==> src/rtl/mem_line_reader_if.sv <==
// Bundle of the reader's control, memory-read and output-stream signals.
// master is the reader's view; slave is the surrounding system's view.
interface mem_line_reader_if #(
  parameter int unsigned ADR_WIDTH  = 8,
  parameter int unsigned DATA_WIDTH = 32,
  parameter int unsigned MAX_LEN    = 64
);
  localparam int unsigned LEN_WIDTH = $clog2(MAX_LEN + 1);

  logic                  start;
  logic [ADR_WIDTH-1:0]  base_adr;
  logic [LEN_WIDTH-1:0]  length;
  logic                  busy;
  logic                  done;
  logic [ADR_WIDTH-1:0]  rd_adr;
  logic [DATA_WIDTH-1:0] rd_data;
  logic                  out_valid;
  logic                  out_ready;
  logic [DATA_WIDTH-1:0] out_data;
  logic                  out_last;

  modport master (
    input  start, base_adr, length, rd_data, out_ready,
    output busy, done, rd_adr, out_valid, out_data, out_last
  );

  modport slave (
    output start, base_adr, length, rd_data, out_ready,
    input  busy, done, rd_adr, out_valid, out_data, out_last
  );
endinterface

==> src/rtl/mem_line_reader.sv <==
// Streaming burst reader: walks consecutive words of a combinational-read memory
// and emits them through a 2-entry FIFO on a valid/ready stream.
module mem_line_reader #(
  parameter int unsigned ADR_WIDTH  = 8,
  parameter int unsigned DATA_WIDTH = 32,
  parameter int unsigned MAX_LEN    = 64
) (
  input logic               clk,
  input logic               rst_n,
  mem_line_reader_if.master bus
);
  localparam int unsigned LEN_WIDTH = $clog2(MAX_LEN + 1);

  typedef enum logic [1:0] {IDLE, READ, DRAIN} state_t;

  state_t                state;
  logic [LEN_WIDTH-1:0]  remaining;
  logic [1:0]            count;
  logic [DATA_WIDTH-1:0] tail_data;
  logic                  tail_last;

  logic pop_c;
  logic push_c;
  logic push_last_c;

  // A push may land in a full FIFO only when the head leaves in the same cycle.
  assign pop_c       = bus.out_valid & bus.out_ready;
  assign push_c      = (state == READ) && (remaining != '0) && ((count != 2'd2) || pop_c);
  assign push_last_c = (remaining == LEN_WIDTH'(1));

  always_ff @(posedge clk) begin
    if (!rst_n) begin
      state         <= IDLE;
      remaining     <= '0;
      count         <= 2'd0;
      tail_data     <= '0;
      tail_last     <= 1'b0;
      bus.busy      <= 1'b0;
      bus.done      <= 1'b0;
      bus.rd_adr    <= '0;
      bus.out_valid <= 1'b0;
      bus.out_data  <= '0;
      bus.out_last  <= 1'b0;
    end else begin
      bus.done <= 1'b0;

      case (state)
        IDLE: begin
          if (bus.start) begin
            if (bus.length != '0) begin
              bus.rd_adr <= bus.base_adr;
              remaining  <= bus.length;
              bus.busy   <= 1'b1;
              state      <= READ;
            end else begin
              bus.done <= 1'b1;
            end
          end
        end
        READ: begin
          if (push_c) begin
            bus.rd_adr <= bus.rd_adr + ADR_WIDTH'(1);
            remaining  <= remaining - LEN_WIDTH'(1);
            if (push_last_c) state <= DRAIN;
          end
        end
        DRAIN: begin
          if (pop_c && bus.out_last) begin
            bus.done <= 1'b1;
            bus.busy <= 1'b0;
            state    <= IDLE;
          end
        end
        default: state <= IDLE;
      endcase

      // Head lives in out_data/out_last; tail holds the second entry.
      case ({push_c, pop_c})
        2'b10: begin
          if (count == 2'd0) begin
            bus.out_data <= bus.rd_data;
            bus.out_last <= push_last_c;
          end else begin
            tail_data <= bus.rd_data;
            tail_last <= push_last_c;
          end
          count         <= count + 2'd1;
          bus.out_valid <= 1'b1;
        end
        2'b01: begin
          if (count == 2'd2) begin
            bus.out_data <= tail_data;
            bus.out_last <= tail_last;
          end
          count         <= count - 2'd1;
          bus.out_valid <= (count == 2'd2);
        end
        2'b11: begin
          if (count == 2'd1) begin
            bus.out_data <= bus.rd_data;
            bus.out_last <= push_last_c;
          end else begin
            bus.out_data <= tail_data;
            bus.out_last <= tail_last;
            tail_data    <= bus.rd_data;
            tail_last    <= push_last_c;
          end
        end
        default: ;
      endcase
    end
  end
endmodule

==> src/flat_wrapper.sv <==
// flat-port wrapper written by rule: the top's interface ports become plain ports
module mem_line_reader_flat 
#(
  parameter int unsigned ADR_WIDTH  = 8,
  parameter int unsigned DATA_WIDTH = 32,
  parameter int unsigned MAX_LEN    = 64
)
  (clk, rst_n, bus_start, bus_base_adr, bus_length, bus_rd_data, bus_out_ready, bus_busy, bus_done, bus_rd_adr, bus_out_valid, bus_out_data, bus_out_last);
  mem_line_reader_if #(.ADR_WIDTH(ADR_WIDTH), .DATA_WIDTH(DATA_WIDTH), .MAX_LEN(MAX_LEN)) bus_i ();
  input logic clk;
  input logic rst_n;
  input wire logic [$bits(bus_i.start)-1:0] bus_start;
  input wire logic [$bits(bus_i.base_adr)-1:0] bus_base_adr;
  input wire logic [$bits(bus_i.length)-1:0] bus_length;
  input wire logic [$bits(bus_i.rd_data)-1:0] bus_rd_data;
  input wire logic [$bits(bus_i.out_ready)-1:0] bus_out_ready;
  output wire logic [$bits(bus_i.busy)-1:0] bus_busy;
  output wire logic [$bits(bus_i.done)-1:0] bus_done;
  output wire logic [$bits(bus_i.rd_adr)-1:0] bus_rd_adr;
  output wire logic [$bits(bus_i.out_valid)-1:0] bus_out_valid;
  output wire logic [$bits(bus_i.out_data)-1:0] bus_out_data;
  output wire logic [$bits(bus_i.out_last)-1:0] bus_out_last;
  assign bus_i.start = bus_start;
  assign bus_i.base_adr = bus_base_adr;
  assign bus_i.length = bus_length;
  assign bus_i.rd_data = bus_rd_data;
  assign bus_i.out_ready = bus_out_ready;
  assign bus_busy = bus_i.busy;
  assign bus_done = bus_i.done;
  assign bus_rd_adr = bus_i.rd_adr;
  assign bus_out_valid = bus_i.out_valid;
  assign bus_out_data = bus_i.out_data;
  assign bus_out_last = bus_i.out_last;
  mem_line_reader #(.ADR_WIDTH(ADR_WIDTH), .DATA_WIDTH(DATA_WIDTH), .MAX_LEN(MAX_LEN)) u_core (.clk(clk), .rst_n(rst_n), .bus(bus_i));
endmodule
==> config.mk <==
export PLATFORM = asap7
export DESIGN_NAME = mem_line_reader_flat
export DESIGN_NICKNAME = d
export VERILOG_FILES = /design/src/rtl/mem_line_reader_if.sv /design/src/rtl/mem_line_reader.sv /design/src/flat_wrapper.sv
export SDC_FILE = /design/constraint.sdc
export NUM_CORES = 1
export LEC_CHECK = 0
export BUFFER_PORTS_ARGS = -buffer_cell BUFx4_ASAP7_75t_R
export CORE_MARGIN = 2.5
export CORE_UTILIZATION = 57
export CORNER = BC
export CTS_CLUSTER_DIAMETER = 25
export DETAILED_ROUTE_END_ITERATION = 12
export GPL_ROUTABILITY_DRIVEN = 1
export PLACE_DENSITY = 0.82
export SYNTH_ARGS = -nofsm -noshare
export SYNTH_HDL_FRONTEND = slang
export SYNTH_SLANG_ARGS = --single-unit
==> constraint.sdc <==
# times in ps, capacitances in fF
create_clock -name clk -period 268 [get_ports clk]
set_input_delay 26.8 -clock clk [delete_from_list [all_inputs] [get_ports clk]]
set_output_delay 26.8 -clock clk [all_outputs]
set_load 5 [all_outputs]
* Word level (Yosys, flattened, before mapping) *
Index checks and enable logic that the tools add are counted.

storage, ports and cells
  bits in registers = 88
  latch bits = 0
  RAM bits = 0
  ROM bits = 0
  input bits = 51
  memories kept = 0

cells by class
  $add $sub $neg = 4
  multiply operators = 0
  div/mod/pow operators = 0
  $lt $le $gt $ge = 0
  equal/unequal tests = 18
  shift operators = 0
  muxes and demuxes = 38
  bitwise gates (word level) = 1
  reduce and logical (&&, ||, !) cells = 18

operator list
  operator             number
  $mux 32              5
  $pmux 32 s3          1
  $pmux 32 s2          1
  $mux 8               3
  $mux 7               3
  $pmux 8 s2           1
  $pmux 7 s2           1
  $reduce_bool 7->1    2
  $ne 2x1->1 const B   6
  $mux 1               11
  $mux 2               5
  $add 8x1->8 const B  1
  $eq 2x2->1 const B   4
  $ne 2x2->1 const B   4
  $pmux 1 s2           4
  $reduce_and 4->1     2
  $reduce_bool 2->1    4
  $eq 7x1->1 const B   1
  $sub 7x1->7 const B  1
  $eq 2x1->1 const B   3
  $pmux 2 s3           1
  $reduce_and 3->1     2
  $reduce_and 5->1     1
  $logic_not 2->1      2
  other kinds (8)      10

* Logic depth before layout (Yosys ltp) *
Gate-level depths: netlist of run 1.

  word-level depth = 6
  mapped depth = 8
  depth with buffers taken out = 5

* Worst setup path before layout of run 1 *
No wires, ideal clock.

  path kind = register to register
  from = register u_core.remaining[1]
  to = register, netlist name u_core.bus.out_data[15]
  setup time = 15.1 ps
  arrival time = 236.4 ps
  slack = 16.5 ps
  stages on the path, launching flop included = 9
  clock period less this slack = 251.5 ps
  cell sequence = DFFHQNx1 -> AND4x1 -> BUFx3 -> AOI211x1 -> AOI22x1 -> BUFx6f -> BUFx4f -> AND3x1 -> OA21x2

on the way
  cells in the longest elaborated chain, start to end = 6
  elaborated cells between the ends (all ways) = 11

RTL lines
  item                                                              line                   RTL
  start: declaration                                                mem_line_reader.sv:17  logic [LEN_WIDTH-1:0] remaining;
  start signal: assignment                                          mem_line_reader.sv:52  remaining <= bus.length;
  start signal: assignment                                          mem_line_reader.sv:63  remaining <= remaining - LEN_WIDTH'(1);
  $reduce_bool 7->1 *                                               mem_line_reader.sv:28  assign push_c = (state == READ) && (remaining != '0) && ((count != 2'd2) || pop_c);
  $logic_and 1x1->1 * (2 in series)                                 mem_line_reader.sv:28
  $eq 2x1->1 / $eq 2x2->1 (equally long branches)                   mem_line_reader.sv:78  case ({push_c, pop_c})
  $ne 2x1->1 (no line) / $reduce_bool 3->1 (equally long branches)  n/a
  $reduce_and 3->1 (no line)                                        n/a

Mark *: on every way between the ends. The rest lies on a longest branch, timed or not.
A chain may end at the register's enable or synchronous reset.

* Final worst setup path of run 1 *
  from = register u_core.remaining[4]
  to = register, netlist name u_core.bus.out_data[18]

on the way
  cells in the longest elaborated chain, start to end = 6
  elaborated cells between the ends (all ways) = 11

RTL lines
  item                                                              line
  $reduce_bool 7->1 *                                               mem_line_reader.sv:28
  $logic_and 1x1->1 * (2 in series)                                 mem_line_reader.sv:28
  $eq 2x1->1 / $eq 2x2->1 (equally long branches)                   mem_line_reader.sv:78
  $ne 2x1->1 (no line) / $reduce_bool 3->1 (equally long branches)  n/a
  $reduce_and 3->1 (no line)                                        n/a

Marks and branches as above.

==> flow_summary.toml, run 1 <==
[clocking]
htree_num_levels = 3
clock-root-buffer = "BUFx4_ASAP7_75t_R"
clock_sink_count = 88
cts.repair.resized = 0
clk_transition_reported_paths_ps = 20
skew_pair_late_insertion_delay_ps = 48
cts_tree = "done"
number_of_buffers_added_by_the_clock_tree_synthesis_step = 9
ctsLongestPathBuffers = 2

[floorplanning]
floorplan.die_area_um2 = 262
die_x_um = 16.2
rows = 40
floorplan.initialDensity = 0.594
vertical_extent_of_the_die_um = 16.2
core_region_area_um2 = 120
num_io_pins = 95

[sta]
period_share = 0.922
final-setup-viol-count = 0
timing_worst_slew_pin_value_ps = 99.6
hold_viol_final = 0
maxClockFrequency_mhz = 4050
finClkSkew_ps = 3.41
unrepaired_setup_endpoints_after_global_routing = "false"
timing.final.crit_period_ps = 247
slew_violations = 0
tns_ps = 0
maxSlewHeadroom = 0.689

[grt]
grt_pass1_wl_um = 2460
vias_in_the_first_global_route = 4914
overflow_left_after_global_routing = 0
total_global_routing_track_utilization = 0.0708
grt_max_degree = 65

[detailed_routing]
route.detailed.wl_per_inst_um = 2.19
residual_drc_count = 0
route.antenna.remaining_nets = 0
dr.first_iter.drc_count = 164
length_of_the_first_detailed_routing_pass_in_iterations = 4
detailroute.via_count = 5473
vias_per_cell = 7.64
route.final.wire_length_um = 1570

[cells_and_area]
final_layout_size_suffix_gt1_frac = 0.429
layout.cells.most_common_list = "103 x BUFx4_ASAP7_75t_R, 88 x DFFHQNx1_ASAP7_75t_R, 86 x INVx1_ASAP7_75t_R, 76 x OA211x2_ASAP7_75t_R, 46 x OA21x2_ASAP7_75t_R"
layout_commonest_cell = "BUFx4_ASAP7_75t_R"
num-nets-final = 682
flow.area_growth_from_synthesis_pct = 15.5
post-route-util = 0.686
n_diodes = 0

[pwr]
worst_vdd_ir_mv = 13.3
power_leakage_nw = 52.0
power_density_nw_per_um2 = 19200
design_power_total_mw = 1.58

[placed_design]
post-dp-hpwl_um = 1110
port_buffers = 94
gp_congestion = 0.529

[logic_synthesis]
synth_area_per_cell_um2 = 0.128
warnings_from_yosys = 1
mappedNetlistArea_um2 = 71.3
synth_fp_nets = 609
synth-seq-area-share = 0.360
ys_seq_elements = 88
netlist_instances = 558
synthDistinctLibCells = 30

[critical_path]
critical_path_required_ps = 308
cp_data_arrival_time_ps = 287
worst-path-max-fanout = 36
start_kind = "register"
critical_path_start_end_classification = "reg -> reg"
worstSetupEndpointType = "register"

[outcome]
outcome = "complete, no violations"

[flow_run]
cap_viol_max_count = 0

[min_path]
hold_class = "in -> reg"
critical path, stage by stage, from the launching register on:
cell                  delay [ps]
DFFHQNx1_ASAP7_75t_R          52
AND3x1_ASAP7_75t_R            31
AOI211x1_ASAP7_75t_R          40
AOI22x1_ASAP7_75t_R           23
BUFx3_ASAP7_75t_R             43
AND3x1_ASAP7_75t_R            23
OA21x2_ASAP7_75t_R            16
cell families (layout without fill, tap and decap cells):
kind of cell	after synthesis	in the layout	share of synthesized area
AOI/OAI and AO/OA	199	199	0.352
DFF	88	88	0.360
and+or+nand+nor	132	132	0.165
xor gates and xnor gates	1	1	0.00225
buffers and inverters	138	216	0.121
Yosys cell counts:
cell type | n | area, um2
BUFx2_ASAP7_75t_R | 41 | 2.99
AO221x1_ASAP7_75t_R | 1 | 0.146
DFFHQNx1_ASAP7_75t_R | 88 | 25.7
NAND2x2_ASAP7_75t_R | 1 | 0.146
AND5x1_ASAP7_75t_R | 1 | 0.117
AOI211x1_ASAP7_75t_R | 2 | 0.350
BUFx12f_ASAP7_75t_R | 3 | 0.787
NAND2x1_ASAP7_75t_R | 40 | 3.50
AO32x1_ASAP7_75t_R | 8 | 0.933
OR4x1_ASAP7_75t_R | 3 | 0.306
AOI21x1_ASAP7_75t_R | 5 | 0.583
OR2x2_ASAP7_75t_R | 4 | 0.350
XNOR2x2_ASAP7_75t_R | 1 | 0.160
AOI221x1_ASAP7_75t_R | 33 | 6.74
OR3x1_ASAP7_75t_R | 10 | 0.875
BUFx4f_ASAP7_75t_R | 1 | 0.117
INVx1_ASAP7_75t_R | 86 | 3.76
AO211x2_ASAP7_75t_R | 1 | 0.233
BUFx3_ASAP7_75t_R | 1 | 0.0875
NOR2x1_ASAP7_75t_R | 11 | 0.962
OA21x2_ASAP7_75t_R | 46 | 4.69
AND3x1_ASAP7_75t_R | 45 | 3.94
AO21x1_ASAP7_75t_R | 20 | 1.75
AND4x1_ASAP7_75t_R | 2 | 0.204
OAI21x1_ASAP7_75t_R | 6 | 0.700
BUFx6f_ASAP7_75t_R | 6 | 0.875
OA211x2_ASAP7_75t_R | 76 | 8.86
AOI22x1_ASAP7_75t_R | 1 | 0.146
AND2x2_ASAP7_75t_R | 13 | 1.14
OR5x1_ASAP7_75t_R | 2 | 0.233
repair_timing:
| action | in CTS | in global routing |
|---|---|---|
| endpoints found under the hold margin | 0 | 2 |
| setup buffers | 0 | 0 |
| hold buffers | 0 | 2 |
layout make-up:
class	instances	area, um2
Tap cell	80	2.33
Timing Repair Buffer	114	11.5
Fill cell	649	37.7
Clock buffer	16	2.04
Sequential cell	88	25.7
Multi-Input combinational cell	332	37.1
Inverter	86	3.76
where the power goes:
part           switching (mW)  internal [mW]  total, mW
registers              0.0426          0.602      0.644
clock network           0.167          0.187      0.354
logic                   0.308          0.273      0.581
final timing paths:
kind                        start                 endpoint  slack, ps  cells after the start
min               bus_rd_data[28]     u_core.tail_data[28]          2                      2
max reg2reg   u_core.remaining[4]  u_core.bus.out_data[18]         21                      6
max           u_core.remaining[4]  u_core.bus.out_data[18]         21                      6
min reg2reg  u_core.bus.rd_adr[7]     u_core.bus.rd_adr[7]         41                      1
metrics by stage:
step	area, um2	setup WS [ps]	instances	hold WS [ps]
5_1_grt	82.4	11.7	716	0.0697
2_1_floorplan	71.3	16.5	558	35.9
3_3_place_gp	80.2	29.2	698	41.6
4_1_cts	82.3	26.0	714	0.830
6_report	82.4	21.0	716	2.23
3_5_place_dp	80.2	23.5	698	41.6
sequential cells by signal, indices dropped and copies added, names as in the netlist:
register	flops
u_core.bus.out_last	1
u_core.bus.out_data	32
u_core.remaining	7
u_core.tail_last	1
u_core.count	2
u_core.bus.out_valid	1
u_core.bus.done	1
u_core.bus.rd_adr	8
u_core.bus.busy	1
u_core.state	2
u_core.tail_data	32
layer usage:
| metal | wire length, um | up-vias | GRT usage |
|---|---|---|---|
| M2 | 569 | 2920 | 0.152 |
| M4 | 155 | 66 | 0.0256 |
| M7 | 0 | - | 0 |
| M5 | 75 | 0 | 0.0275 |
| M1 | - | 2122 | - |
| M6 | 0 | 0 | 0 |
| M3 | 766 | 365 | 0.140 |
Note: power is estimated with default switching activity, not from simulation.
==> run 2: changes to the inputs <==
Settings changed: ABC_AREA set to 1, CTS_CLUSTER_DIAMETER 25 to not set.
==> flow_summary.toml, run 2 <==
[critical_path]
critical_path_start_end_classification = "reg -> reg"
critical_path_required_ps = 307
cp_cell_sequence = "NAND2x1 -> NOR2x2 -> AOI21x1 -> INVx3 -> AO21x2 -> BUFx3 -> AO21x1 -> AOI21x1"
critical_path.slowest_cell = "DFFHQNx1_ASAP7_75t_R"
delay_of_the_slowest_cell_on_the_worst_path_ps = 51
path_delay_family = "compound AO/OA/AOI/OAI gates"
timing.reg2reg.worst_path_depth = 8
worst-path-max-fanout = 20
start_kind = "register"
r2r_startpoint = "u_core.remaining[2]"
worstSetupEndpointType = "register"
cp_data_arrival_time_ps = 276
critical_path_buf_inv_count = 2
rrSetupSlack_ps = 30
r2r_end = "u_core.bus.out_data[14]"
critical_path.most_common_cell = "AOI21x1_ASAP7_75t_R"

[grt]
total_global_routing_track_utilization = 0.0679
overflow_left_after_global_routing = 0
grt_max_degree = 41
grt_pass1_wl_um = 2250
vias_in_the_first_global_route = 4604

[sta]
timing_worst_slew_pin_value_ps = 71.5
period_share = 0.887
maxClockFrequency_mhz = 4210
timing.final.crit_period_ps = 238
maxSlewHeadroom = 0.776
final-setup-viol-count = 0
slew_violations = 0
unrepaired_setup_endpoints_after_global_routing = "false"
timing.hold.ws_ps = 2.42
hold_viol_final = 0
finClkSkew_ps = 2.92
tns_ps = 0

[clocking]
clock_sink_count = 88
skew_pair_late_insertion_delay_ps = 48
clk_transition_reported_paths_ps = 19
clock-root-buffer = "BUFx4_ASAP7_75t_R"
htree_num_levels = 3
cts_tree = "done"
ctsLongestPathBuffers = 2
number_of_buffers_added_by_the_clock_tree_synthesis_step = 9

[cells_and_area]
flow.area_growth_from_synthesis_pct = 21.0
layout_commonest_cell = "BUFx4_ASAP7_75t_R"
layout.cell_area.non_filler_um2 = 81.2
layout.cells.most_common_list = "103 x BUFx4_ASAP7_75t_R, 89 x NAND2x1_ASAP7_75t_R, 88 x DFFHQNx1_ASAP7_75t_R, 61 x INVx1_ASAP7_75t_R, 57 x AOI21x1_ASAP7_75t_R"
num-nets-final = 696
n_diodes = 0
final_layout_size_suffix_gt1_frac = 0.387
biggestRegsByFlops = "u_core.bus.out_data (32), u_core.tail_data (32), u_core.bus.rd_adr (8)"

[pwr]
power_leakage_nw = 48.5
worst_vdd_ir_mv = 16.4
design_power_total_mw = 3.03
power_density_nw_per_um2 = 37300

[floorplanning]
rows = 39
vertical_extent_of_the_die_um = 15.8
floorplan.initialDensity = 0.590
die_x_um = 15.8
num_io_pins = 95
floorplan.die_area_um2 = 251
core_region_area_um2 = 114

[detailed_routing]
vias_per_cell = 6.75
dr.first_iter.drc_count = 127
residual_drc_count = 0
route.detailed.wl_per_inst_um = 1.95
length_of_the_first_detailed_routing_pass_in_iterations = 4
detailroute.via_count = 4904
route.final.wire_length_um = 1420
route.antenna.remaining_nets = 0

[logic_synthesis]
synth_compound_gate_area_share = 0.331
synth_top_cell_area_share = 0.383
synthDistinctLibCells = 31
mappedNetlistArea_um2 = 67.1
synth_async_sr_flop_share = 0
synth_fp_nets = 580
warnings_from_yosys = 1
ys_seq_elements = 88
synth-main-ff-cell = "DFFHQNx1_ASAP7_75t_R"
synth.area.top_cells = "DFFHQNx1_ASAP7_75t_R 38%, NAND2x1_ASAP7_75t_R 12%, AOI21x1_ASAP7_75t_R 9.9%"
netlist_instances = 529
synth_fa_ha_area_frac = 0
synth-seq-area-share = 0.383
post_synth_and_or_nand_nor_area_fraction = 0.186
synth_area_per_cell_um2 = 0.127
main_combinational_cell_family_by_area_after_synthesis = "compound AO/OA/AOI/OAI gates"
synth-xor-area-share = 0.00717
yosysMostFrequentCell = "NAND2x1_ASAP7_75t_R"
synth.largest_area_cell = "DFFHQNx1_ASAP7_75t_R"
synth.top_cells.by_count = "90 x NAND2x1_ASAP7_75t_R, 88 x DFFHQNx1_ASAP7_75t_R, 61 x INVx1_ASAP7_75t_R"

[flow_run]
cap_viol_max_count = 0

[placed_design]
place_area_um2 = 77.2
post-dp-hpwl_um = 1030
gp_congestion = 0.506
port_buffers = 94

[min_path]
min_delay_worst_endpoint = "u_core.bus.rd_adr[0]"
timing.hold.worst_path_depth = 3
min_from = "bus_base_adr[0]"
hold_class = "in -> reg"

[outcome]
outcome = "complete, no violations"
-- run 2: metal layers --
layer | GRT usage | vias up | wire, um
M2 | 0.147 | 2626 | 541
M7 | 0 | - | 0
M1 | - | 1979 | -
M6 | 0 | 0 | 0
M5 | 0.0294 | 0 | 91
M3 | 0.130 | 232 | 654
M4 | 0.0254 | 67 | 131
-- run 2: worst max-delay path by stage --
stage                               to           startpoint  depth (start not counted)
3_5_place_dp   u_core.bus.out_data[14]  u_core.remaining[2]                          8
6_report       u_core.bus.out_data[14]  u_core.remaining[2]                          8
5_1_grt         u_core.bus.out_data[9]  u_core.remaining[2]                          8
2_1_floorplan  u_core.bus.out_data[10]  u_core.remaining[2]                          8
3_3_place_gp    u_core.bus.out_data[7]  u_core.remaining[2]                          8
4_1_cts         u_core.bus.out_data[2]  u_core.remaining[2]                          8
-- run 2: logic make-up (layout without fill, tap and decap cells) --
group,after synthesis,count (layout)
AND/OR/NAND/NOR,134,134
buffers and inverters,101,220
AO/OA/AOI/OAI,203,203
XOR/XNOR,3,3
flip-flops,88,88
-- run 2: layout make-up --
class	instances	area, um2
flip-flops and latches	88	25.7
multi-input cells	340	35.2
inverters	66	3.02
clock buffers	12	1.34
fillers	614	32.6
clock inverters	2	0.175
repair buffers	140	13.5
well taps	78	2.27
-- run 2: tightest hold or removal path: cells and delay by family --
kind                   cells  cell delay, ps
AOI/OAI and AO/OA          2              20
buffers and inverters      1              16
-- run 2: what timing repair did --
item / CTS / global route
setup buffers: 0 / 0
resized for setup: 0 / 0
hold buffers: 29 / 4
hold endpoints to repair: 29 / 4
-- run 2: stage by stage --
step                utilization  std cells  setup WS, ps
floorplan                     -        529          68.4
global placement          0.679        679          31.2
detailed placement        0.679        679          28.4
CTS                       0.711        722          29.5
global route              0.714        726          17.6
finish                    0.714        726          30.2
-- run 2: report_power, final --
part	switching, mW	internal, mW	leakage [nW]	total (mW)
clock network	0.166	0.124	1.17	0.291
logic	0.990	0.779	33.0	1.77
registers	0.130	0.840	14.3	0.970
==> run 3: changes to the inputs <==
Settings changed: CORE_UTILIZATION 57 to 55, GPL_TIMING_DRIVEN set to 0, PLACE_DENSITY 0.82 to 0.8.
==> flow_summary.toml, run 3 (synthesis gave the netlist of run 2 again) <==
[cells_and_area]
n_diodes = 0
biggestRegsByFlops = "u_core.bus.out_data (32), u_core.tail_data (32), u_core.bus.rd_adr (8)"
fillers = 629
num-nets-final = 719
multiInputGateArea_um2 = 35.2
post-route-util = 0.704
seq_area_um2 = 25.7
non_filler_instance_count_after_layout = 753
flow.area_growth_from_synthesis_pct = 24.3
layout.cells.most_common_list = "103 x BUFx4_ASAP7_75t_R, 90 x NAND2x1_ASAP7_75t_R, 88 x DFFHQNx1_ASAP7_75t_R, 61 x INVx1_ASAP7_75t_R, 57 x AOI21x1_ASAP7_75t_R"
layout_commonest_cell = "BUFx4_ASAP7_75t_R"
final_layout_size_suffix_gt1_frac = 0.409

[sta]
timing_worst_slew_pin_value_ps = 46.3
unrepaired_setup_endpoints_after_global_routing = "false"
maxClockFrequency_mhz = 4630
timing.final.crit_period_ps = 216
maxSlewHeadroom = 0.855
finClkSkew_ps = 2.54
period_share = 0.805
hold_viol_final = 0
slew_violations = 0
tns_ps = 0
final-setup-viol-count = 0

[critical_path]
critical_path_required_ps = 307
critical_path_start_end_classification = "reg -> reg"
cp-startpoint = "u_core.remaining[2]"
worst-path-max-fanout = 10
cp_cell_sequence = "NAND2x1 -> NOR2x2 -> AOI21x1 -> INVx3 -> AO21x2 -> BUFx3 -> AO21x1 -> AOI21x1"
r2r_startpoint = "u_core.remaining[2]"
worstSetupEndpointType = "register"
start_kind = "register"
critical_path.slowest_cell = "DFFHQNx1_ASAP7_75t_R"
delay_of_the_slowest_cell_on_the_worst_path_ps = 51
cp_data_arrival_time_ps = 255
critical_path.most_common_cell = "AOI21x1_ASAP7_75t_R"

[placed_design]
post-dp-hpwl_um = 1160
post-place-cells = 703
gp_congestion = 0.541
port_buffers = 94

[min_path]
min_from = "bus_base_adr[0]"
hold_class = "in -> reg"

[floorplanning]
num_io_pins = 95
floorplan.initialDensity = 0.567
vertical_extent_of_the_die_um = 16.0
rows = 40
floorplan.die_area_um2 = 257
die_x_um = 16.0
core_region_area_um2 = 118

[detailed_routing]
m4_wirelength_um = 139
route.antenna.remaining_nets = 0
route.final.wire_length_um = 1520
route.m3.wl_um = 732
length_of_the_first_detailed_routing_pass_in_iterations = 4
residual_drc_count = 0
vias_per_cell = 6.72
dr.first_iter.drc_count = 114
wl_m2_um = 575
detailroute.via_count = 5059
route.detailed.wl_per_inst_um = 2.02

[grt]
vias_in_the_first_global_route = 4833
grt_max_degree = 14
overflow_left_after_global_routing = 0
total_global_routing_track_utilization = 0.0708
grt_pass1_wl_um = 2400

[pwr]
worst_vdd_ir_mv = 18.2
power_leakage_nw = 50.3
power_density_nw_per_um2 = 37700
design_power_total_mw = 3.14

[clocking]
clk_transition_reported_paths_ps = 19
clock-root-buffer = "BUFx4_ASAP7_75t_R"
clock_sink_count = 88
cts.repair.resized = 0
ctsLongestPathBuffers = 2
skew_pair_late_insertion_delay_ps = 48
htree_num_levels = 3
cts_tree = "done"
number_of_buffers_added_by_the_clock_tree_synthesis_step = 9

[flow_run]
cap_viol_max_count = 0

[outcome]
outcome = "complete, no violations"
[run 3: changes by cell type in the layout (fill, tap and decap cells not counted), sizes merged]
| cell | before | now |
|---|---|---|
| INV | 68 | 67 |
| BUF | 152 | 178 |
[run 3: path summary, 6_finish.rpt]
path	to	slack (ps)	cells past startpoint
max	u_core.bus.out_data[25]	52	8
min	u_core.bus.rd_adr[0]	2	3
max reg2reg	u_core.bus.out_data[25]	52	8
min reg2reg	u_core.bus.out_data[14]	45	2
[run 3: cell type report]
| cell class | instances | area share |
|---|---|---|
| Inverter | 66 | 0.0362 |
| Tap cell | 80 | 0.0280 |
| Timing Repair Buffer | 128 | 0.145 |
| Clock buffer | 15 | 0.0217 |
| Multi-Input combinational cell | 340 | 0.422 |
| Clock inverter | 1 | 0.000874 |
| Sequential cell | 88 | 0.308 |
| Buffer | 35 | 0.0390 |
[run 3: report_power, final]
part / switching, mW / internal (mW)
sequential: 0.130 / 0.840
clock: 0.170 / 0.164
combinational: 1.01 / 0.824
[run 3: repair_timing]
| action | CTS | global route |
|---|---|---|
| setup buffers | 0 | 0 |
| endpoints found under the hold margin | 32 | 2 |
| hold buffers | 32 | 2 |
[run 3: per-layer routing]
| metal | track usage | part of all wire | up-vias |
|---|---|---|---|
| M6 | 0 | 0 | 0 |
| M5 | 0.0277 | 0.048 | 0 |
| M3 | 0.139 | 0.48 | 248 |
| M7 | 0 | 0 | - |
| M4 | 0.0299 | 0.091 | 64 |
| M2 | 0.148 | 0.38 | 2719 |
| M1 | - | - | 2028 |
[run 3: worst max-delay path: cells and delay by family, from the launching register on]
kind	cells	cell delay [ps]
flops	1	51
simple gates	2	37
compound gates	4	79
buf+inv	2	35
[run 3: through the flow]
step | area [um2] | hold slack [ps] | setup WS (ps)
2_1_floorplan | 67.1 | 31.8 | 68.4
5_1_grt | 83.4 | 0.256 | 44.2
4_1_cts | 83.2 | 0.322 | 54.3
6_report | 83.4 | 2.26 | 52.2
3_5_place_dp | 79.0 | 45.1 | 51.6
3_3_place_gp | 79.0 | 44.9 | 53.1
